The PDK used here is IHP SG13G2 with a modified .lib file: the timing, capacitance and power values were changed, while the .lef, .gds and wire RC files are unchanged. All results below are for the modified .lib, and differ from what the original PDK gives.

$ cat config.mk
export PLATFORM = ihp-sg13g2
export DESIGN_NAME = fetch_decode
export DESIGN_NICKNAME = d
export VERILOG_FILES = /design/src/rtl/vdp_isa_pkg.sv /design/src/rtl/regfile_16x16.sv /design/src/rtl/fetch_decode.sv
export SDC_FILE = /design/constraint.sdc
export NUM_CORES = 1
export LEC_CHECK = 0
export ABC_AREA = 1
export BUFFER_PORTS_ARGS = -buffer_cell sg13g2_buf_1
export CORE_ASPECT_RATIO = 1.1
export CORE_MARGIN = 22
export CORE_UTILIZATION = 65
export CTS_CLUSTER_DIAMETER = 40
export DETAILED_ROUTE_END_ITERATION = 6
export LIB_FILES = /design/modified/sg13g2_stdcell_typ_1p20V_25C.lib
export PLACE_DENSITY = 0.86
export SLEW_MARGIN = 5
export SYNTH_ARGS = -nofsm -noshare
export SYNTH_HDL_FRONTEND = slang
export SYNTH_SLANG_ARGS = --single-unit
$ cat constraint.sdc
create_clock -name clk -period 2.6 [get_ports clk]
set_input_delay 0.26 -clock clk [delete_from_list [all_inputs] [get_ports clk]]
set_output_delay 0.26 -clock clk [all_outputs]
set_load 0.01 [all_outputs]
$ cat src/rtl/vdp_isa_pkg.sv
// ISA definitions for the VDP control core: opcodes, instruction-word field
// positions and the fetch/decode sequencer state encoding.
package vdp_isa_pkg;

  localparam logic [3:0] OP_NOP  = 4'h0;
  localparam logic [3:0] OP_LDI  = 4'h1;
  localparam logic [3:0] OP_ADD  = 4'h2;
  localparam logic [3:0] OP_MOV  = 4'h3;
  localparam logic [3:0] OP_JMP  = 4'h4;
  localparam logic [3:0] OP_JZ   = 4'h5;
  localparam logic [3:0] OP_HALT = 4'hF;

  localparam int IR_OP_MSB  = 15;
  localparam int IR_OP_LSB  = 12;
  localparam int IR_RD_MSB  = 11;
  localparam int IR_RD_LSB  = 8;
  localparam int IR_RS_MSB  = 7;
  localparam int IR_RS_LSB  = 4;
  localparam int IR_RT_MSB  = 3;
  localparam int IR_RT_LSB  = 0;
  localparam int IR_IMM_MSB = 7;
  localparam int IR_IMM_LSB = 0;

  typedef enum logic [2:0] {
    IDLE   = 3'd0,
    FETCH  = 3'd1,
    DECODE = 3'd2,
    EXEC   = 3'd3,
    HALTED = 3'd4
  } fd_state_t;

endpackage

$ cat src/rtl/regfile_16x16.sv
// 16 x 16-bit register file: two combinational read ports, one synchronous
// write port and a synchronous active-low clear of every entry.
module regfile_16x16 (
  input  logic        clk,
  input  logic        clr_n_i,
  input  logic [3:0]  raddr_a_i,
  output logic [15:0] rdata_a_o,
  input  logic [3:0]  raddr_b_i,
  output logic [15:0] rdata_b_o,
  input  logic        we_i,
  input  logic [3:0]  waddr_i,
  input  logic [15:0] wdata_i
);

  logic [15:0] mem_q [16];

  assign rdata_a_o = mem_q[raddr_a_i];
  assign rdata_b_o = mem_q[raddr_b_i];

  // Storage update: clear wins over write.
  always_ff @(posedge clk) begin
    if (!clr_n_i) begin
      for (int i = 0; i < 16; i++) begin
        mem_q[i] <= 16'h0000;
      end
    end else if (we_i) begin
      mem_q[waddr_i] <= wdata_i;
    end
  end

endmodule

$ cat src/rtl/fetch_decode.sv
// Fetch/decode sequencer of the VDP control core. Define FD_JZ_EN to build the
// conditional jump (JZ); without it opcode 0x5 behaves as NOP.
module fetch_decode
  import vdp_isa_pkg::*;
#(
  parameter int          PC_W     = 8,
  parameter int unsigned RESET_PC = 0
) (
  input  logic            clk,
  input  logic            rst_n,
  output logic            imem_req,
  output logic [PC_W-1:0] imem_addr,
  input  logic            imem_valid,
  input  logic [15:0]     imem_data,
  output logic [15:0]     exe_a,
  output logic [15:0]     exe_b,
  output logic            exe_add,
  input  logic [15:0]     exe_result,
  output logic            halted
);

  fd_state_t       state_q, state_d;
  logic [PC_W-1:0] pc_q, pc_d, pc_inc_s, jmp_tgt_s;
  logic [15:0]     ir_q, ir_d;
  logic [15:0]     exe_a_q, exe_a_d, exe_b_q, exe_b_d;
  logic            exe_add_q, exe_add_d;
  logic            req_q, halted_q;
  logic [3:0]      op_s, rd_s, rs_s, rt_s, rf_raddr_a_s;
  logic [7:0]      imm_s;
  logic [15:0]     rf_a_s, rf_b_s;
  logic            rf_we_s;

  assign op_s      = ir_q[IR_OP_MSB:IR_OP_LSB];
  assign rd_s      = ir_q[IR_RD_MSB:IR_RD_LSB];
  assign rs_s      = ir_q[IR_RS_MSB:IR_RS_LSB];
  assign rt_s      = ir_q[IR_RT_MSB:IR_RT_LSB];
  assign imm_s     = ir_q[IR_IMM_MSB:IR_IMM_LSB];
  assign pc_inc_s  = pc_q + PC_W'(1'b1);
  assign jmp_tgt_s = PC_W'(imm_s);
  assign rf_we_s   = (state_q == EXEC);

`ifdef FD_JZ_EN
  logic rd_zero_s;
  // JZ tests R[rd], so port A is steered to rd only for that opcode.
  assign rf_raddr_a_s = (op_s == OP_JZ) ? rd_s : rs_s;
  assign rd_zero_s    = (rf_a_s == 16'h0000);
`else
  assign rf_raddr_a_s = rs_s;
`endif

  regfile_16x16 u_regfile (
    .clk       (clk),
    .clr_n_i   (rst_n),
    .raddr_a_i (rf_raddr_a_s),
    .rdata_a_o (rf_a_s),
    .raddr_b_i (rt_s),
    .rdata_b_o (rf_b_s),
    .we_i      (rf_we_s),
    .waddr_i   (rd_s),
    .wdata_i   (exe_result)
  );

  // Next-state, PC, IR and execute-operand selection.
  always_comb begin
    state_d   = state_q;
    pc_d      = pc_q;
    ir_d      = ir_q;
    exe_a_d   = exe_a_q;
    exe_b_d   = exe_b_q;
    exe_add_d = exe_add_q;
    case (state_q)
      IDLE: state_d = FETCH;
      FETCH: begin
        if (imem_valid) begin
          ir_d    = imem_data;
          state_d = DECODE;
        end else begin
          state_d = FETCH;
        end
      end
      DECODE: begin
        case (op_s)
          OP_LDI: begin
            exe_b_d   = {8'h00, imm_s};
            exe_add_d = 1'b0;
            state_d   = EXEC;
          end
          OP_ADD: begin
            exe_a_d   = rf_a_s;
            exe_b_d   = rf_b_s;
            exe_add_d = 1'b1;
            state_d   = EXEC;
          end
          OP_MOV: begin
            exe_b_d   = rf_a_s;
            exe_add_d = 1'b0;
            state_d   = EXEC;
          end
          OP_JMP: begin
            pc_d    = jmp_tgt_s;
            state_d = FETCH;
          end
`ifdef FD_JZ_EN
          OP_JZ: begin
            if (rd_zero_s) begin
              pc_d = jmp_tgt_s;
            end else begin
              pc_d = pc_inc_s;
            end
            state_d = FETCH;
          end
`endif
          OP_HALT: state_d = HALTED;
          default: begin
            pc_d    = pc_inc_s;
            state_d = FETCH;
          end
        endcase
      end
      EXEC: begin
        pc_d    = pc_inc_s;
        state_d = FETCH;
      end
      HALTED:  state_d = HALTED;
      default: state_d = IDLE;
    endcase
  end

  // Sequencer state and registered outputs; request/halt follow the next state.
  always_ff @(posedge clk) begin
    if (!rst_n) begin
      state_q   <= IDLE;
      pc_q      <= PC_W'(RESET_PC);
      ir_q      <= 16'h0000;
      exe_a_q   <= 16'h0000;
      exe_b_q   <= 16'h0000;
      exe_add_q <= 1'b0;
      req_q     <= 1'b0;
      halted_q  <= 1'b0;
    end else begin
      state_q   <= state_d;
      pc_q      <= pc_d;
      ir_q      <= ir_d;
      exe_a_q   <= exe_a_d;
      exe_b_q   <= exe_b_d;
      exe_add_q <= exe_add_d;
      req_q     <= (state_d == FETCH);
      halted_q  <= (state_d == HALTED);
    end
  end

  assign imem_req  = req_q;
  assign imem_addr = pc_q;
  assign exe_a     = exe_a_q;
  assign exe_b     = exe_b_q;
  assign exe_add   = exe_add_q;
  assign halted    = halted_q;

endmodule

$ cat ihp-sg13g2_excerpts/config.mk
# Excerpt of ihp-sg13g2/config.mk
# The design's config.mk overrides what is set with ?=.
export DONT_USE_CELLS += \
sg13g2_lgcp_1 \
sg13g2_sighold \
sg13g2_slgcp_1 \
sg13g2_dfrbp_2
export CORE_MARGIN ?= 17.5
export PLACE_DENSITY ?= 0.65
export MIN_ROUTING_LAYER    ?= Metal2
export MAX_ROUTING_LAYER    ?= Metal5
$ cat ihp-sg13g2_excerpts/tech.lef
# Excerpt of ihp-sg13g2/lef/sg13g2_tech.lef
LAYER Metal2
  TYPE ROUTING ;
  DIRECTION VERTICAL ;
  PITCH 0.48 ;
  WIDTH 0.20 ;
END Metal2
LAYER Metal3
  TYPE ROUTING ;
  DIRECTION HORIZONTAL ;
  PITCH 0.42 ;
  WIDTH 0.20 ;
END Metal3
LAYER Metal4
  TYPE ROUTING ;
  DIRECTION VERTICAL ;
  PITCH 0.48 ;
  WIDTH 0.20 ;
END Metal4
LAYER Metal5
  TYPE ROUTING ;
  DIRECTION HORIZONTAL ;
  PITCH 0.42 ;
  WIDTH 0.20 ;
END Metal5
# Excerpt of ihp-sg13g2/lef/sg13g2_stdcell.lef
SITE CoreSite
  CLASS CORE ;
  SIZE 0.48 BY 3.78 ;
END CoreSite
$ cat ihp-sg13g2_excerpts/setRC.tcl
# Excerpt of ihp-sg13g2/setRC.tcl
# kohm/um and pF/um, for estimates until the routed wires are extracted.
set_layer_rc -layer Metal2 -resistance 2.53519E-03 -capacitance 1.69121E-04
set_layer_rc -layer Metal3 -resistance 1.54329E-03 -capacitance 1.82832E-04
set_layer_rc -layer Metal4 -resistance 6.31424E-04 -capacitance 1.66454E-04
set_layer_rc -layer Metal5 -resistance 6.84051E-04 -capacitance 8.57431E-05
set_wire_rc -signal -resistance 2.07259E-03 -capacitance 1.73072E-04
set_wire_rc -clock -resistance 2.48603E-03 -capacitance 1.44812E-04
$ cat ihp-sg13g2_excerpts/modified/cells.lib
/* modified .lib (not the original values) */
/* An excerpt, not the whole library; the values are the modified ones that the flow read. Cells:
   for some kinds of gate, the type with the most total area after synthesis of run 1. It also
   covers part of the worst setup path after layout of run 1. Delay tables are given for some arcs
   of that path, cut to the rows and columns near its slews and loads. Further tables are examples,
   with their first few index points only. Other cells, attributes and tables are omitted. */
/* /design/modified/sg13g2_stdcell_typ_1p20V_25C.lib (modified) */
library (sg13g2_stdcell_typ_1p20V_25C) {
  delay_model : table_lookup;
  capacitive_load_unit (1,pf);
  leakage_power_unit : "1pW";
  time_unit : "1ns";
  voltage_unit : "1V";
  input_threshold_pct_fall : 50;
  input_threshold_pct_rise : 50;
  nom_voltage : 1.2;
  output_threshold_pct_fall : 50;
  output_threshold_pct_rise : 50;
  slew_lower_threshold_pct_fall : 20;
  slew_lower_threshold_pct_rise : 20;
  slew_upper_threshold_pct_fall : 80;
  slew_upper_threshold_pct_rise : 80;
  power_lut_template (POWER_7x7ds1) {
    variable_1 : input_transition_time;
    variable_2 : total_output_net_capacitance;
  }
  lu_table_template (TIMING_DELAY_7x7ds1) {
    variable_1 : input_net_transition;
    variable_2 : total_output_net_capacitance;
  }
  power_lut_template (passive_POWER_7x1ds1) {
    variable_1 : input_transition_time;
  }
  cell (sg13g2_a21oi_1) {
    area : 9.072;
    cell_leakage_power : 76.6996;
    pin (Y) {
      direction : "output";
      function : "!((A1*A2)+B1)";
      timing () {
        related_pin : "A1";
        timing_sense : negative_unate;
        timing_type : combinational;
        cell_rise (TIMING_DELAY_7x7ds1) {
          index_1 ("0.0186, 0.0966");
          index_2 ("0.001, 0.0234, 0.039");
          values ( \
            "0.0440956, 0.167981, 0.252612", \
            "0.0682889, 0.198492, 0.283522" \
          );
        }
      }
    }
    pin (A1) {
      direction : "input";
      capacitance : 0.00400851;
    }
    pin (A2) {
      direction : "input";
      capacitance : 0.00405582;
    }
    pin (B1) {
      direction : "input";
      capacitance : 0.00382813;
    }
  }
  cell (sg13g2_buf_1) {
    area : 7.2576;
    pin (X) {
      direction : "output";
      function : "A";
      timing () {
        related_pin : "A";
        timing_sense : positive_unate;
        timing_type : combinational;
        cell_rise (TIMING_DELAY_7x7ds1) {
          index_1 ("0.0186, 0.0966, 0.174, 0.3294, 0.6408");
          index_2 ("0.001, 0.0234, 0.039, 0.0648");
          values ( \
            "0.0487069, 0.113009, 0.155713, 0.226203", \
            "0.0813148, 0.146243, 0.189017, 0.259396", \
            "0.101712, 0.167363, 0.210056, 0.280553", \
            "0.13025, 0.19865, 0.241262, 0.311441", \
            "0.168615, 0.244028, 0.286275, 0.356364" \
          );
        }
      }
    }
    pin (A) {
      direction : "input";
      capacitance : 0.00264817;
    }
  }
  cell (sg13g2_buf_8) {
    area : 23.5872;
    cell_leakage_power : 242.441;
    pin (X) {
      direction : "output";
      function : "A";
    }
    pin (A) {
      direction : "input";
      capacitance : 0.010022;
    }
  }
  cell (sg13g2_dfrbpq_1) {
    area : 48.9888;
    cell_leakage_power : 224.627;
    pin (Q) {
      direction : "output";
      function : "IQ";
      timing () {
        related_pin : "CLK";
        timing_sense : non_unate;
        timing_type : rising_edge;
        cell_rise (TIMING_DELAY_7x7ds1) {
          index_1 ("0.0186, 0.0966, 0.174");
          index_2 ("0.0234, 0.039, 0.0648");
          values ( \
            "0.245927, 0.294008, 0.373784", \
            "0.288269, 0.336479, 0.415857", \
            "0.316628, 0.364825, 0.444191" \
          );
        }
      }
    }
    pin (CLK) {
      direction : "input";
      capacitance : 0.00337901;
      internal_power () {
        rise_power (passive_POWER_7x1ds1) {
          index_1 ("0.0186, 0.0966");
          values ( \
            "0.0106049, 0.0102341" \
          );
        }
      }
    }
    pin (D) {
      direction : "input";
      capacitance : 0.00173194;
    }
    pin (RESET_B) {
      direction : "input";
      capacitance : 0.00620573;
    }
    ff (IQ,IQN) {
      clear : "RESET_B'";
      clocked_on : "CLK";
      next_state : "D";
    }
  }
  cell (sg13g2_inv_1) {
    area : 5.4432;
    cell_leakage_power : 22.6812;
    pin (Y) {
      direction : "output";
      function : "!(A)";
      timing () {
        related_pin : "A";
        timing_sense : negative_unate;
        timing_type : combinational;
        cell_rise (TIMING_DELAY_7x7ds1) {
          index_1 ("0.0186, 0.0966, 0.174");
          index_2 ("0.001, 0.0234");
          values ( \
            "0.0183026, 0.0755582", \
            "0.0354517, 0.113367", \
            "0.0440188, 0.143317" \
          );
        }
      }
    }
    pin (A) {
      direction : "input";
      capacitance : 0.00378503;
    }
  }
  cell (sg13g2_nand2b_1) {
    area : 9.072;
    pin (Y) {
      direction : "output";
      function : "!(!A_N*B)";
      timing () {
        related_pin : "B";
        timing_sense : negative_unate;
        timing_type : combinational;
        cell_fall (TIMING_DELAY_7x7ds1) {
          index_1 ("0.0966, 0.174, 0.3294");
          index_2 ("0.001, 0.0234, 0.039");
          values ( \
            "0.0507704, 0.139412, 0.193263", \
            "0.0626035, 0.16503, 0.221564", \
            "0.0780262, 0.207309, 0.270772" \
          );
        }
      }
    }
    pin (A_N) {
      direction : "input";
      capacitance : 0.00251124;
    }
    pin (B) {
      direction : "input";
      capacitance : 0.00338841;
    }
  }
  cell (sg13g2_nand3_1) {
    area : 9.072;
    cell_leakage_power : 61.9012;
    pin (Y) {
      direction : "output";
      function : "!(A*B*C)";
      timing () {
        related_pin : "A";
        timing_sense : negative_unate;
        timing_type : combinational;
        cell_fall (TIMING_DELAY_7x7ds1) {
          index_1 ("0.0186, 0.0966");
          index_2 ("0.001, 0.0234");
          values ( \
            "0.0364616, 0.149602", \
            "0.0576191, 0.180177" \
          );
        }
      }
      timing () {
        related_pin : "B";
        timing_sense : negative_unate;
        timing_type : combinational;
        cell_rise (TIMING_DELAY_7x7ds1) {
          index_1 ("0.0186, 0.0966");
          index_2 ("0.001, 0.0234");
          values ( \
            "0.0245159, 0.0772691", \
            "0.047349, 0.113231" \
          );
        }
        cell_fall (TIMING_DELAY_7x7ds1) {
          index_1 ("0.0186, 0.0966, 0.174");
          index_2 ("0.001, 0.0234");
          values ( \
            "0.0442513, 0.156574", \
            "0.0658197, 0.185144", \
            "0.0800426, 0.211327" \
          );
        }
      }
      internal_power () {
        related_pin : "C";
        rise_power (POWER_7x7ds1) {
          index_1 ("0.0186, 0.0966, 0.174");
          index_2 ("0.001, 0.0234");
          values ( \
            "0.00263106, 0.00264439", \
            "0.00239354, 0.00252503", \
            "0.00246054, 0.00246193" \
          );
        }
      }
    }
    pin (A) {
      direction : "input";
      capacitance : 0.00322534;
    }
    pin (B) {
      direction : "input";
      capacitance : 0.00337063;
    }
    pin (C) {
      direction : "input";
      capacitance : 0.00333667;
    }
  }
  cell (sg13g2_nor2_1) {
    area : 7.2576;
    cell_leakage_power : 44.7787;
    pin (Y) {
      direction : "output";
      function : "!(A+B)";
    }
    pin (A) {
      direction : "input";
      capacitance : 0.00364882;
    }
    pin (B) {
      direction : "input";
      capacitance : 0.00350287;
    }
  }
  cell (sg13g2_nor2b_1) {
    area : 9.072;
    pin (Y) {
      direction : "output";
      function : "!(A+!B_N)";
      timing () {
        related_pin : "B_N";
        timing_sense : positive_unate;
        timing_type : combinational;
        cell_fall (TIMING_DELAY_7x7ds1) {
          index_1 ("0.0186, 0.0966, 0.174");
          index_2 ("0.001, 0.0234");
          values ( \
            "0.0500894, 0.0959812", \
            "0.0784752, 0.125371", \
            "0.0960959, 0.143825" \
          );
        }
      }
    }
    pin (A) {
      direction : "input";
      capacitance : 0.00350818;
    }
    pin (B_N) {
      direction : "input";
      capacitance : 0.00271912;
    }
  }
  cell (sg13g2_o21ai_1) {
    area : 9.072;
    cell_leakage_power : 69.652;
    pin (Y) {
      direction : "output";
      function : "!((A1+A2)*B1)";
      timing () {
        related_pin : "A1";
        timing_sense : negative_unate;
        timing_type : combinational;
        cell_rise (TIMING_DELAY_7x7ds1) {
          index_1 ("0.0186, 0.0966");
          index_2 ("0.001, 0.0234, 0.039");
          values ( \
            "0.0855571, 0.286243, 0.42366", \
            "0.122046, 0.327721, 0.4655" \
          );
        }
      }
      internal_power () {
        related_pin : "B1";
        rise_power (POWER_7x7ds1) {
          index_1 ("0.0186, 0.0966, 0.174");
          index_2 ("0.001, 0.0234");
          values ( \
            "0.0017434, 0.00227209", \
            "0.00158552, 0.00202911", \
            "0.00173816, 0.0018802" \
          );
        }
      }
    }
    pin (A1) {
      direction : "input";
      capacitance : 0.00313554;
    }
    pin (A2) {
      direction : "input";
      capacitance : 0.00310676;
    }
    pin (B1) {
      direction : "input";
      capacitance : 0.00298496;
    }
  }
  cell (sg13g2_tiehi) {
    area : 7.2576;
    cell_leakage_power : 42.3883;
    pin (L_HI) {
      direction : "output";
      function : "1";
    }
  }
  cell (sg13g2_xnor2_1) {
    area : 14.5152;
    cell_leakage_power : 101.279;
    pin (Y) {
      direction : "output";
      function : "!(A^B)";
      timing () {
        related_pin : "A";
        timing_sense : non_unate;
        timing_type : combinational;
        cell_rise (TIMING_DELAY_7x7ds1) {
          index_1 ("0.0186, 0.0966, 0.174");
          index_2 ("0.001, 0.0234, 0.039");
          values ( \
            "0.0647314, 0.221834, 0.328853", \
            "0.097506, 0.260114, 0.367566", \
            "0.117866, 0.293177, 0.401557" \
          );
        }
      }
    }
    pin (A) {
      direction : "input";
      capacitance : 0.00618397;
    }
    pin (B) {
      direction : "input";
      capacitance : 0.00559714;
    }
  }
}
Results with the modified .lib:
# ---- The excerpt's cells in the synthesized netlist of run 1
# cell_type n total_area_um2
set synth_cell_usage {}
lappend synth_cell_usage {dfrbpq_1 325 15921.4}
lappend synth_cell_usage {nand3_1 414 3755.8}
lappend synth_cell_usage {o21ai_1 315 2857.7}
lappend synth_cell_usage {nand2b_1 160 1451.5}
lappend synth_cell_usage {buf_8 46 1085.0}
lappend synth_cell_usage {a21oi_1 74 671.3}
lappend synth_cell_usage {nor2_1 79 573.4}
lappend synth_cell_usage {inv_1 84 457.2}
lappend synth_cell_usage {buf_1 37 268.5}
lappend synth_cell_usage {nor2b_1 15 136.1}
lappend synth_cell_usage {xnor2_1 1 14.5}
lappend synth_cell_usage {tiehi 1 7.3}
lappend synth_cell_usage {{other types (15)} 853 8137.6}
lappend synth_cell_usage {{all cells} 2404 35337.3}

# ---- Slew, load and delay along the final worst setup path of run 1
# Extracted parasitics: loads include the wires, and delays are computed at the effective capacitance, not at the whole load.
dict set report layout_launch {
  path_type {register -> register}
  launch_clk_at_ns 0.4082
}
# cell_type arc edges input_wire_delay_ns in_slew_ns output_load_pF arc_delay_ns
set layout_arcs {}
lappend layout_arcs {dfrbpq_1 {CLK -> Q} {rise -> rise} 0.0000 0.0231 0.0421 0.3056}
lappend layout_arcs {buf_1 {A -> X} {rise -> rise} 0.0006 0.1946 0.0399 0.2162}
lappend layout_arcs {buf_1 {A -> X} {rise -> rise} 0.0001 0.1649 0.0270 0.1745}
lappend layout_arcs {buf_1 {A -> X} {rise -> rise} 0.0005 0.1143 0.0317 0.1736}
lappend layout_arcs {buf_1 {A -> X} {rise -> rise} 0.0005 0.1323 0.0430 0.2089}
lappend layout_arcs {buf_1 {A -> X} {rise -> rise} 0.0016 0.1770 0.0404 0.2141}
lappend layout_arcs {nand2b_1 {B -> Y} {rise -> fall} 0.0006 0.1666 0.0068 0.0878}
lappend layout_arcs {nand3_1 {B -> Y} {fall -> rise} 0.0001 0.0555 0.0042 0.0438}
lappend layout_arcs {nand3_1 {B -> Y} {rise -> fall} 0.0000 0.0495 0.0068 0.0825}
lappend layout_arcs {nand3_1 {B -> Y} {fall -> rise} 0.0001 0.0740 0.0079 0.0598}
lappend layout_arcs {nand2_1 {A -> Y} {rise -> fall} 0.0001 0.0636 0.0124 0.0802}
lappend layout_arcs {nand2_1 {A -> Y} {fall -> rise} 0.0002 0.0720 0.0038 0.0389}
lappend layout_arcs {nand3_1 {A -> Y} {rise -> fall} 0.0000 0.0465 0.0045 0.0623}
lappend layout_arcs {nor2b_1 {B_N -> Y} {fall -> fall} 0.0000 0.0718 0.0050 0.0777}
dict set report layout_capture {
  arrival_ns 2.2385
  required_ns 2.8821
  slack_ns 0.6436
}

Results with the modified .lib:
==> results by group, run 1 <==
Clock tree
  – Hold-fix buffers, CTS: 0
  – H-tree depth: 4
  – Clock sinks: about 330
  – CTS Root Cell: buf_8
  – Num CTS Buffers: 76
  – CTS resizes: 0
  – Worst skew pair latency: approximately 0.41 ns
  – Reg clk slew, reported paths: around 0.03 ns
  – CTS tree: built
  – CTS Buffer Depth: 3
  – Post-CTS Setup Bufs: 0

Die
  – Ports: between 70 and 80
  – Die area: 76800 um^2
  – Row count: 64
  – Initial Util: 65.9%
  – Die extent in x: around 270 um
  – Core area: between 50000 and 60000 um^2
  – Die Y: 289 um
  – Tap Count: 0

Synthesis
  – YS warnings: 1
  – Post-Syn Instances: roughly 2.4k
  – Largest family of logic cells by synthesized area: simple AND/OR/NAND/NOR gates
  – Synth unique cells: 27
  – Post-synth top area share: a little under half
  – Simple-gate portion of the synthesized area: 33.9%
  – Ranking of synthesized cells by area: dfrbpq_1 (45%), nand3_1 (11%), nand2_1 (9.7%), o21ai_1 (8.1%), nand2_2 (5.1%)
  – Yosys top cell by area: dfrbpq_1
  – Post-synthesis sequential area ratio: 45.1%
  – Multiplexer area fraction after synthesis: 0%
  – Post-synthesis xor/xnor area fraction: less than 1%
  – Netlist Area Pre-Place: 35300 um^2
  – Compound-gate portion of the synthesized area: approximately 10%
  – Avg Inst Size Synth: between 10 and 15 um^2
  – Synth Register Bits: around 330

Place
  – Hpwl dp: approximately 64000 um
  – DP Cell Count: around 2.9k
  – GP Congestion: roughly 0.52
  – Port bufs: 77

Cells and area
  – Commonest non-fill, non-tap cell in the layout: nand2_1
  – Share of layout cells above drive strength 1: a little under an eighth
  – Area delta synth->final: 17.5%
  – Final net count: 2998
  – Post-route insts no fill: between 3k and 4k
  – Number of diodes: 0
  – Most frequent cells in the layout: nand2_1 (471), nand3_1 (414), buf_1 (346)

Worst setup path
  – Most used cell, CP: buf_1
  – Critical Path Sink Type: register
  – Slowest stage cell, crit path: dfrbpq_1
  – Worst EP required: around 2.9 ns
  – R2R setup slack: around 0.64 ns
  – FF-to-FF path depth: 13
  – Worst reg2reg endpoint: exe_b[10]$_SDFFE_PN0P_
  – Arr. time, crit path: ~2.2 ns
  – Critical Path Start Type: register
  – Largest stage delay on the critical path: ~0.31 ns
  – Worst Setup EP: exe_b[10]$_SDFFE_PN0P_
  – Critical Path, Cell by Cell: buf_1, buf_1, buf_1, buf_1, buf_1, nand2b_1, nand3_1, nand3_1, nand3_1, nand2_1, nand2_1, nand3_1, nor2b_1
  – CP max FO: 8
  – Crit Path Class: register to register

Power
  – Worst VDD drop: roughly 20 mV
  – Sequential share of power: between 30% and 40%
  – Net Sw Power: between 3 and 4 mW
  – Leak pwr: between 600 and 700 nW
  – Logic pwr share: around 5.8%
  – P_int: roughly 15 mW
  – Switching share of power: approximately 17%
  – Clock share of power: about 57%
  – Pwr/cell area: roughly 430 nW/um^2

STA
  – Tmin final: about 2 ns
  – Hold Slack: 0.0458 ns
  – Slew HR: between 80% and 90%
  – Clock skew: approximately 0.010 ns
  – Final hold vios: 0
  – Final setup vio count: 0
  – RSZ-0062 raised after global routing: false
  – Peak Freq: slightly above 500 MHz
  – Worst slew pin tran: around 0.35 ns
  – Fin crit share: 75.2%
  – Final setup TNS: 0 ns
  – Final Max Slew Viols: 0
  – Max-fanout violation count: 1

Hold path
  – Worst hold path class: primary input to register
  – Hold depth: 3

Job
  – Maximum capacitance violations: 0

Status
  – Status: finished with violations
  – Failing checks: max-fanout violations

Global route
  – Initial antenna violation count: 0
  – Metal4 Resource Use GR: 1.05%
  – Vias in the first global route: ~18k
  – Metal3 Usage GRT: 22.0%
  – Largest net degree at the start of global routing: 17
  – Metal2 Use GR: a little over a third
  – GRT Residual Overflow: 0
  – Total GRT Usage: between 10 and 15%
  – First-pass GRT wire length: between 100000 and 150000 um
  – Most used routing layer: Metal2

Drt
  – DR vias/cell: 6.39
  – DR vias: approximately 19k
  – Final ANT Viol Nets: 0
  – # DRC: 0
  – Post-Route WL: 84900 um
  – WL/cell: 28.3 um
  – Number of DRC markers in iteration 0: ~1.6k
  – First-pass DRT Iterations: 5
[state kept, by name (all words and copies together) (netlist names), named ones only]
name / cells
u_regfile.mem_q: 256
exe_a: 16
exe_b: 16
ir_q: 16
imem_addr: 8
state_q: 3
exe_add: 1
imem_req: 1
[worst max-delay path: cells and delay by family, from the launching register on]
kind                   cells  cell delay, ns
buffers and inverters      5            0.98
and+or+nand+nor            8            0.53
DFF                        1            0.31
[area by class of cell]
type                            count  area, um^2
Clock inverter                     19         151
Inverter                          112         740
Multi-Input combinational cell   1774       15600
Tie cell                          325        2360
Clock buffer                       99        4250
Fill cell                        2143       12100
Sequential cell                   325       15900
Timing Repair Buffer              349        2540
[how the worst min path moves through the flow]
| stage | start | end | slack (ns) |
|---|---|---|---|
| final | imem_data[7] | register | 0.05 |
| after global routing | imem_data[5] | ir_q[5]$_SDFFE_PN0P_ | 0.02 |
| after CTS | imem_data[5] | ir_q[5]$_SDFFE_PN0P_ | 0.009 |
| after detailed placement | imem_addr[7]$_SDFFE_PN0P_ | imem_addr[7]$_SDFFE_PN0P_ | 0.31 |
| after global placement | exe_add$_SDFFE_PN0P_ | exe_add$_SDFFE_PN0P_ | 0.31 |
| after floorplan | u_regfile.mem_q[10][2]$_SDFFCE_PN0P_ | u_regfile.mem_q[10][2]$_SDFFCE_PN0P_ | 0.30 |
[metal layers]
layer	routed length, um	share of wire (%)
Metal5	402	0.47
Metal4	7650	9.0
Metal3	36600	43
Metal2	40200	47
[power by group through the flow]
stage / clock, mW / combinational, mW / sequential, mW
2_1_floorplan: 0 / 0.879 / 6.63
3_3_place_gp: 0 / 0.959 / 6.65
3_5_place_dp: 0 / 0.983 / 6.65
4_1_cts: 10.2 / 1.00 / 6.60
5_1_grt: 10.5 / 1.12 / 6.60
6_report: 10.3 / 1.04 / 6.60
[metrics by stage]
step / util [%] / area (um^2) / total power [mW] / setup WS [ns]
5_1_grt: 77.4 / 41500 / 18.2 / 0.559
3_5_place_dp: 69.2 / 37100 / 7.63 / 0.770
6_report: 77.4 / 41500 / 17.9 / 0.644
2_1_floorplan: - / 37700 / 7.51 / 1.45
4_1_cts: 77.4 / 41500 / 17.8 / 0.745
3_3_place_gp: 69.2 / 37100 / 7.60 / 0.881
[Yosys cell counts, drive strengths merged]
cell type / instances
dfrbpq: 325
xnor2: 1
o21ai: 315
nor2: 101
nor4: 1
tiehi: 1
nand3b: 8
nor2b: 27
a21oi: 74
nand2b: 160
buf: 192
inv: 112
nand2: 637
nor3: 34
nand3: 414
a21o: 2
[cell families after synthesis]
kind of cell    Yosys count
buf+inv                 304
other cells               1
flops                   325
compound gates          391
simple gates           1382
xor+xnor                  1
Power figures use the tool's default switching activity.
==> inputs of run 2 (changes only) <==
--- a/config.mk
+++ b/config.mk
@@ -9,11 +9,11 @@
 export BUFFER_PORTS_ARGS = -buffer_cell sg13g2_buf_1
 export CORE_ASPECT_RATIO = 1.1
 export CORE_MARGIN = 22
-export CORE_UTILIZATION = 65
+export CORE_UTILIZATION = 56
 export CTS_CLUSTER_DIAMETER = 40
 export DETAILED_ROUTE_END_ITERATION = 6
 export LIB_FILES = /design/modified/sg13g2_stdcell_typ_1p20V_25C.lib
-export PLACE_DENSITY = 0.86
+export PLACE_DENSITY = 0.78
 export SLEW_MARGIN = 5
 export SYNTH_ARGS = -nofsm -noshare
 export SYNTH_HDL_FRONTEND = slang
==> constraint.sdc (replaced) <==
create_clock -name clk -period 1.7 [get_ports clk]
set_input_delay 0.17 -clock clk [delete_from_list [all_inputs] [get_ports clk]]
set_output_delay 0.17 -clock clk [all_outputs]
set_load 0.01 [all_outputs]
Results with the modified .lib:
==> run 2 against run 1 <==
Effect of this change:
- critical endpoint is now exe_b[14]$_SDFFE_PN0P_
- die area is 13% higher
- cell count is 1.4% higher
- fmax is 25% higher
- the run still ends with max-fanout violations unresolved
- via count is 1.8% lower
- sequential share of layout area is 0.42 points lower
==> results by group, run 2 (synthesis results as in run 1) <==
Clock tree
  – Reg clk slew, reported paths: 0.02 ns (about the same)
  – CTS Buffer Depth: 3 (unchanged)
  – Worst skew pair latency: 0.42 ns (about the same)
  – Clock sinks: 325 (unchanged)
  – CTS tree: built
  – H-tree depth: 4 (unchanged)
  – CTS Root Cell: buf_8
  – Num CTS Buffers: 75 (-1.3%)

Drt
  – First-pass DRT Iterations: 5 (unchanged)
  – DR WL Metal4: 6940 um (-9.3%)
  – Routed Metal3 length: 36900 um (+0.67%)
  – DR vias/cell: 6.18 (-3.2%)
  – WL/cell: 27.9 um (-1.4%)
  – # DRC: 0 (unchanged)
  – Post-Route WL: 84900 um (about the same)
  – Number of DRC markers in iteration 0: 1729 (+5.0%)
  – Final ANT Viol Nets: 0 (unchanged)
  – DR vias: 18.8k (-1.8%)
  – Metal2 Wirelength: 40900 um (+1.8%)

Die
  – Die area: 87200 um^2 (+13%)
  – Ports: 78 (unchanged)
  – Tap Count: 0 (unchanged)
  – Core area: 62300 um^2 (+16%)
  – Die extent in x: 284 um (+6.5%)
  – Die Y: 307 um (+6.6%)
  – Initial Util: 56.7% (-9.2 points)
  – Row count: 69 (+7.8%)

Worst setup path
  – Critical Path Sink Type: register
  – Most used cell, CP: nand3_1
  – Arr. time, crit path: 1.84 ns (-0.40 ns)
  – R2R setup slack: 0.14 ns (-0.50 ns)
  – Worst EP required: 1.98 ns (-0.90 ns)
  – Crit Path Class: register to register
  – Largest stage delay on the critical path: 0.33 ns (+0.02 ns)
  – Slowest stage cell, crit path: dfrbpq_1
  – Critical Path, Cell by Cell: buf_1, buf_1, nand3_1, nand3_1, nand3_1, nand3_1, nand3_1, nor2b_1
  – Critical Path Start Type: register
  – CP max FO: 8 (unchanged)
  – Worst reg2reg endpoint: exe_b[14]$_SDFFE_PN0P_
  – Worst Setup EP: exe_b[14]$_SDFFE_PN0P_
  – FF-to-FF path depth: 8 (-5)

Hold path
  – Worst hold path class: primary input to register
  – Hold depth: 3 (unchanged)
  – Hold Crit Start: imem_data[6]

STA
  – Slew HR: 85.0% (-1.1 points)
  – Peak Freq: 641 MHz (+25%)
  – Clock skew: 0.0162 ns (+0.00569 ns)
  – Final Max Slew Viols: 0 (unchanged)
  – Final hold vios: 0 (unchanged)
  – Final setup vio count: 0 (unchanged)
  – Max-fanout violation count: 1 (unchanged)
  – RSZ-0062 raised after global routing: false
  – Worst slew pin tran: 0.377 ns (+0.0265 ns)
  – Final setup TNS: 0 ns (unchanged)
  – Fin crit share: 91.7% (+16 points)
  – Tmin final: 1.56 ns (-0.397 ns)

Power
  – Leak pwr: 992 nW (+54%)
  – Pwr/cell area: 632 nW/um^2 (+46%)
  – Worst VDD drop: 24.2 mV (+18%)

Cells and area
  – Area delta synth->final: 18.8%
  – Share of layout cells above drive strength 1: 13.3% (+1.7 points)
  – Multi-input gate area: 15600 um^2 (unchanged)
  – Most frequent cells in the layout: nand2_1 (471), nand3_1 (414), tiehi (325)
  – Max FFs per register: 256 (unchanged)
  – Largest reg by FF count: u_regfile.mem_q
  – FF/Latch Area: 15900 um^2 (about the same)
  – Number of diodes: 0 (unchanged)
  – Final net count: 3040 (+1.4%)
  – Finished Core Util: 67.3% (-10 points)
  – Filler Cell Count: 3006 (+40%)
  – Post-route insts no fill: 3046 (+1.4%)
  – Commonest non-fill, non-tap cell in the layout: nand2_1

Global route
  – Vias in the first global route: 18.2k (-1.2%)
  – First-pass GRT wire length: 129000 um (-0.48%)
  – Largest net degree at the start of global routing: 17 (unchanged)
  – Total GRT Usage: 12.6% (-1.7 points)
  – Initial antenna violation count: 0 (unchanged)
  – GRT Residual Overflow: 0 (unchanged)

Status
  – Failing checks: max-fanout violations
  – Status: finished with violations

Place
  – DP Cell Count: 2915 (+1.0%)
  – Port bufs: 77 (unchanged)
  – GP Congestion: 0.526 (+0.75%)
  – Hpwl dp: 65600 um (+2.9%)

Job
  – Maximum capacitance violations: 0 (unchanged)
run 2: cell types whose count changed in the layout (fill, tap and decap cells not counted), sizes merged:
| cell | change |
|---|---|
| buf | +22 |
| dlygate4sd3 | +13 |
| inv | +8 |
run 2: worst max-delay path, delay by kind of cell, from the launching register on:
| family | cells | cell delay (ns) |
|---|---|---|
| buffers and inverters | 2 | 0.49 |
| flip-flops | 1 | 0.33 |
| AND/OR/NAND/NOR | 6 | 0.60 |
run 2: worst min path at each step:
stage	end	slack, ns
3_3_place_gp	exe_add$_SDFFE_PN0P_	0.31
4_1_cts	ir_q[6]$_SDFFE_PN0P_	0.003
5_1_grt	ir_q[6]$_SDFFE_PN0P_	0.02
6_report	ir_q[6]$_SDFFE_PN0P_	0.03
3_5_place_dp	exe_a[9]$_SDFFE_PN0P_	0.32
2_1_floorplan	register	0.28
run 2: what timing repair did:
| action | CTS | global route |
|---|---|---|
| endpoints found under the setup margin | 0 | 1 |
| endpoints found under the hold margin | 20 | 0 |
| setup buffers | 0 | 0 |
| resized for setup | 0 | 1 |
| hold buffers | 13 | 0 |
run 2: area by class of cell:
cell class                      count  area share [%]
Tie cell                          325            5.62
Clock inverter                     27           0.527
Inverter                          112            1.76
Timing Repair Buffer              392            7.78
Multi-Input combinational cell   1774            37.1
Clock buffer                       91            9.31
Sequential cell                   325            37.9
run 2: power by group:
part | total [mW] | switching, mW | internal [mW]
clock network | 14.7 | 3.47 | 11.2
registers | 10.1 | 0.0501 | 10.0
logic | 1.74 | 1.15 | 0.588
total | 26.5 | 4.67 | 21.9
run 2: routing by layer:
metal | vias to the layer above | GRT usage [%] | part of all wire, %
Metal4 | 36 | 0.715 | 8.2
Metal3 | 1127 | 19.6 | 43
Metal2 | 8586 | 31.3 | 48
Metal5 | - | 0 | 0.22
Metal1 | 9086 | - | -
run 2: metrics by stage:
| stage | total power, mW | worst slack (ns) | cell area [um^2] | hold WS, ns |
|---|---|---|---|---|
| after CTS | 26.5 | 0.134 | 42000 | 0.00307 |
| after detailed placement | 11.8 | 0.175 | 37600 | 0.318 |
| after floorplan | 11.5 | 0.553 | 37700 | 0.283 |
| after global placement | 11.8 | 0.200 | 37600 | 0.307 |
| final | 26.5 | 0.140 | 42000 | 0.0337 |
| after global routing | 27.0 | 0.00151 | 42000 | 0.0160 |
==> inputs of run 3 (changes only) <==
--- a/config.mk
+++ b/config.mk
@@ -9,11 +9,11 @@
 export BUFFER_PORTS_ARGS = -buffer_cell sg13g2_buf_1
 export CORE_ASPECT_RATIO = 1.1
 export CORE_MARGIN = 22
-export CORE_UTILIZATION = 56
+export CORE_UTILIZATION = 65
 export CTS_CLUSTER_DIAMETER = 40
 export DETAILED_ROUTE_END_ITERATION = 6
 export LIB_FILES = /design/modified/sg13g2_stdcell_typ_1p20V_25C.lib
-export PLACE_DENSITY = 0.78
+export PLACE_DENSITY = 0.86
 export SLEW_MARGIN = 5
 export SYNTH_ARGS = -nofsm -noshare
 export SYNTH_HDL_FRONTEND = slang
==> constraint.sdc (replaced) <==
create_clock -name clk -period 1.9 [get_ports clk]
set_input_delay 0.19 -clock clk [delete_from_list [all_inputs] [get_ports clk]]
set_output_delay 0.19 -clock clk [all_outputs]
set_load 0.01 [all_outputs]
Results with the modified .lib:
==> run 3 against run 2 <==
Effect of this change:
- the flow now finishes without violations
- clock-buffer cell count shrank 9
- clock skew shrank 0.0082 ns
- final area decreased by 2.9%
- critical endpoint unchanged
- sequential cell count unchanged
- setup slack improved by 0.052 ns
- hold slack improved by 0.0057 ns
- register-to-register slack improved by 0.05 ns
- global-route usage grew 1.4 points
- core utilization grew 8.6 points
- total power down 18%
- critical path depth increased by 3
- fmax fell by 8.7%
==> results by group, run 3 (synthesis results as in run 1) <==
Clock tree
  – Hold-fix buffers, CTS: 0 (-13)
  – Clock sinks: 325 (unchanged)
  – Num CTS Buffers: 64 (-15%)
  – CTS Buffer Depth: 3 (unchanged)
  – Post-CTS Setup Bufs: 0 (unchanged)
  – CTS Root Cell: buf_8
  – CTS tree: built
  – CTS resizes: 0 (unchanged)
  – Reg clk slew, reported paths: 0.03 ns (about the same)
  – H-tree depth: 3 (-1)
  – Worst skew pair latency: 0.35 ns (-0.07 ns)

Cells and area
  – Most frequent cells in the layout: nand2_1 (471), nand3_1 (414), buf_1 (345)
  – Largest reg by FF count: u_regfile.mem_q
  – Share of layout cells above drive strength 1: 11.6% (-1.6 points)
  – Design Area, Final: 40700 um^2 (-2.9%)
  – Area delta synth->final: 15.3%
  – Final net count: 3002 (-1.3%)
  – Max FFs per register: 256 (unchanged)
  – Commonest non-fill, non-tap cell in the layout: nand2_1
  – Multi-input gate area: 15600 um^2 (unchanged)
  – FF/Latch Area: 15900 um^2 (about the same)
  – Filler Cell Count: 2277 (-24%)
  – Number of diodes: 0 (unchanged)

Power
  – Net Sw Power: 3.89 mW (-17%)
  – Clock share of power: 51.7% (-3.7 points)
  – Logic pwr share: 6.6% (about the same)
  – Switching share of power: 17.9% (+0.35 points)
  – Worst VDD drop: 15.6 mV (-35%)
  – Sequential share of power: 41.7% (+3.7 points)
  – Leak pwr: 661 nW (-33%)
  – P_int: 17.8 mW (-19%)
  – Pwr/cell area: 532 nW/um^2 (-16%)

Die
  – Die Y: 289 um (-6.2%)
  – Row count: 64 (-7.2%)
  – Ports: 78 (unchanged)
  – Tap Count: 0 (unchanged)
  – Die extent in x: 266 um (-6.1%)
  – Core area: 53600 um^2 (-14%)
  – Initial Util: 65.9% (+9.2 points)
  – Die area: 76800 um^2 (-12%)

Worst setup path
  – R2R setup slack: 0.19 ns (+0.05 ns)
  – Largest stage delay on the critical path: 0.31 ns (-0.02 ns)
  – Crit path depth: 11 (+3)
  – Arr. time, crit path: 1.92 ns (+0.08 ns)
  – Critical Path, Cell by Cell: buf_2, buf_1, buf_1, nor2_1, nor3_1, nand3b_1, nand3_1, nand2_1, nand2_1, nand3_1, nor2b_1
  – Critical Path Start Type: register
  – Worst Setup EP: exe_b[14]$_SDFFE_PN0P_
  – Top delay family on crit path: buffers and inverters
  – Worst reg2reg endpoint: exe_b[14]$_SDFFE_PN0P_
  – FF-to-FF path depth: 11 (+3)
  – Worst EP required: 2.11 ns (+0.13 ns)
  – CP max FO: 8 (unchanged)
  – WP buf/inv: 3 (+1)
  – Crit Path Class: register to register
  – Slowest stage cell, crit path: dfrbpq_1
  – Critical Path Sink Type: register

STA
  – Final hold vios: 0 (unchanged)
  – RSZ-0062 raised after global routing: false
  – Peak Freq: 586 MHz (-8.7%)
  – Final Max Slew Viols: 0 (unchanged)
  – Final setup TNS: 0 ns (unchanged)
  – Worst slew pin tran: 0.498 ns (+0.121 ns)
  – Final setup vio count: 0 (unchanged)
  – Fin crit share: 89.9% (-1.9 points)
  – Clock skew: 0.00794 ns (-0.00822 ns)
  – Slew HR: 80.2% (-4.8 points)
  – Tmin final: 1.71 ns (+0.148 ns)
  – Max-fanout violation count: 0 (-1)

Hold path
  – Hold depth: 3 (unchanged)
  – Worst hold path class: primary input to register

Global route
  – Initial antenna violation count: 0 (unchanged)
  – Vias in the first global route: 18.1k (-0.49%)
  – First-pass GRT wire length: 127000 um (-1.4%)
  – GRT Residual Overflow: 0 (unchanged)
  – Total GRT Usage: 14.0% (+1.4 points)
  – Largest net degree at the start of global routing: 9 (-8)

Drt
  – DR vias: 19.1k (+1.2%)
  – WL/cell: 27.9 um (+0.11%)
  – Final ANT Viol Nets: 0 (unchanged)
  – DR vias/cell: 6.34 (+2.5%)
  – Number of DRC markers in iteration 0: 1791 (+3.6%)
  – Post-Route WL: 83900 um (-1.2%)
  – # DRC: 0 (unchanged)
  – First-pass DRT Iterations: 5 (unchanged)

Place
  – Port bufs: 77 (unchanged)
  – DP Area: 37300 um^2 (-0.93%)
  – Hpwl dp: 64100 um (-2.3%)
  – GP Congestion: 0.528 (+0.38%)

Status
  – Status: finished, final reports clean

Job
  – Maximum capacitance violations: 0 (unchanged)
==> run 3: changes by cell type in the layout (fill, tap and decap cells not counted), sizes merged <==
| cell | delta |
|---|---|
| buf | -23 |
| inv | -5 |
| dlygate4sd3 | -13 |
==> run 3: worst min-delay path by stage <==
| stage | end | start | slack (ns) |
|---|---|---|---|
| after floorplan | u_regfile.mem_q[10][2]$_SDFFCE_PN0P_ | u_regfile.mem_q[10][2]$_SDFFCE_PN0P_ | 0.30 |
| after global placement | imem_addr[7]$_SDFFE_PN0P_ | imem_addr[7]$_SDFFE_PN0P_ | 0.31 |
| after detailed placement | imem_addr[7]$_SDFFE_PN0P_ | imem_addr[7]$_SDFFE_PN0P_ | 0.32 |
| after CTS | ir_q[5]$_SDFFE_PN0P_ | imem_data[5] | 0.01 |
| after global routing | ir_q[0]$_SDFFE_PN0P_ | imem_data[0] | 0.008 |
| final | ir_q[5]$_SDFFE_PN0P_ | imem_data[5] | 0.04 |
==> run 3: metrics by stage <==
stage | setup WS [ns] | util (%) | cells | hold slack (ns) | total power [mW]
6_report | 0.192 | 75.9 | 3005 | 0.0394 | 21.7
3_3_place_gp | 0.331 | 69.5 | 2901 | 0.313 | 10.4
2_1_floorplan | 0.753 | - | 2728 | 0.299 | 10.3
3_5_place_dp | 0.261 | 69.5 | 2901 | 0.315 | 10.5
5_1_grt | 0.0964 | 75.9 | 3005 | 0.00769 | 22.0
4_1_cts | 0.251 | 75.9 | 3005 | 0.0127 | 21.6
==> run 3: power by group through the flow <==
stage	registers [mW]	clock network [mW]	logic [mW]
floorplan	9.08	0	1.20
global placement	9.10	0	1.33
detailed placement	9.10	0	1.36
CTS	9.03	11.2	1.38
global route	9.03	11.4	1.55
finish	9.03	11.2	1.44
==> run 3: tightest hold or removal path: stages <==
cell and delay [ns]:
buf_1 0.05, inv_1 0.04, a21oi_1 0.07
==> run 3: cell type report <==
type	count	share of cell area, %
multi-input cells	1774	38.2
flip-flops and latches	325	39.1
inverters	112	1.82
repair buffers	365	6.64
clock buffers	82	8.06
clock inverters	22	0.428
tie cells	325	5.79
==> run 3: metal layers <==
layer | track usage [%] | wire length [um]
Metal5 | 0 | 408
Metal2 | 34.4 | 39400
Metal4 | 0.833 | 7770
Metal3 | 21.9 | 36300
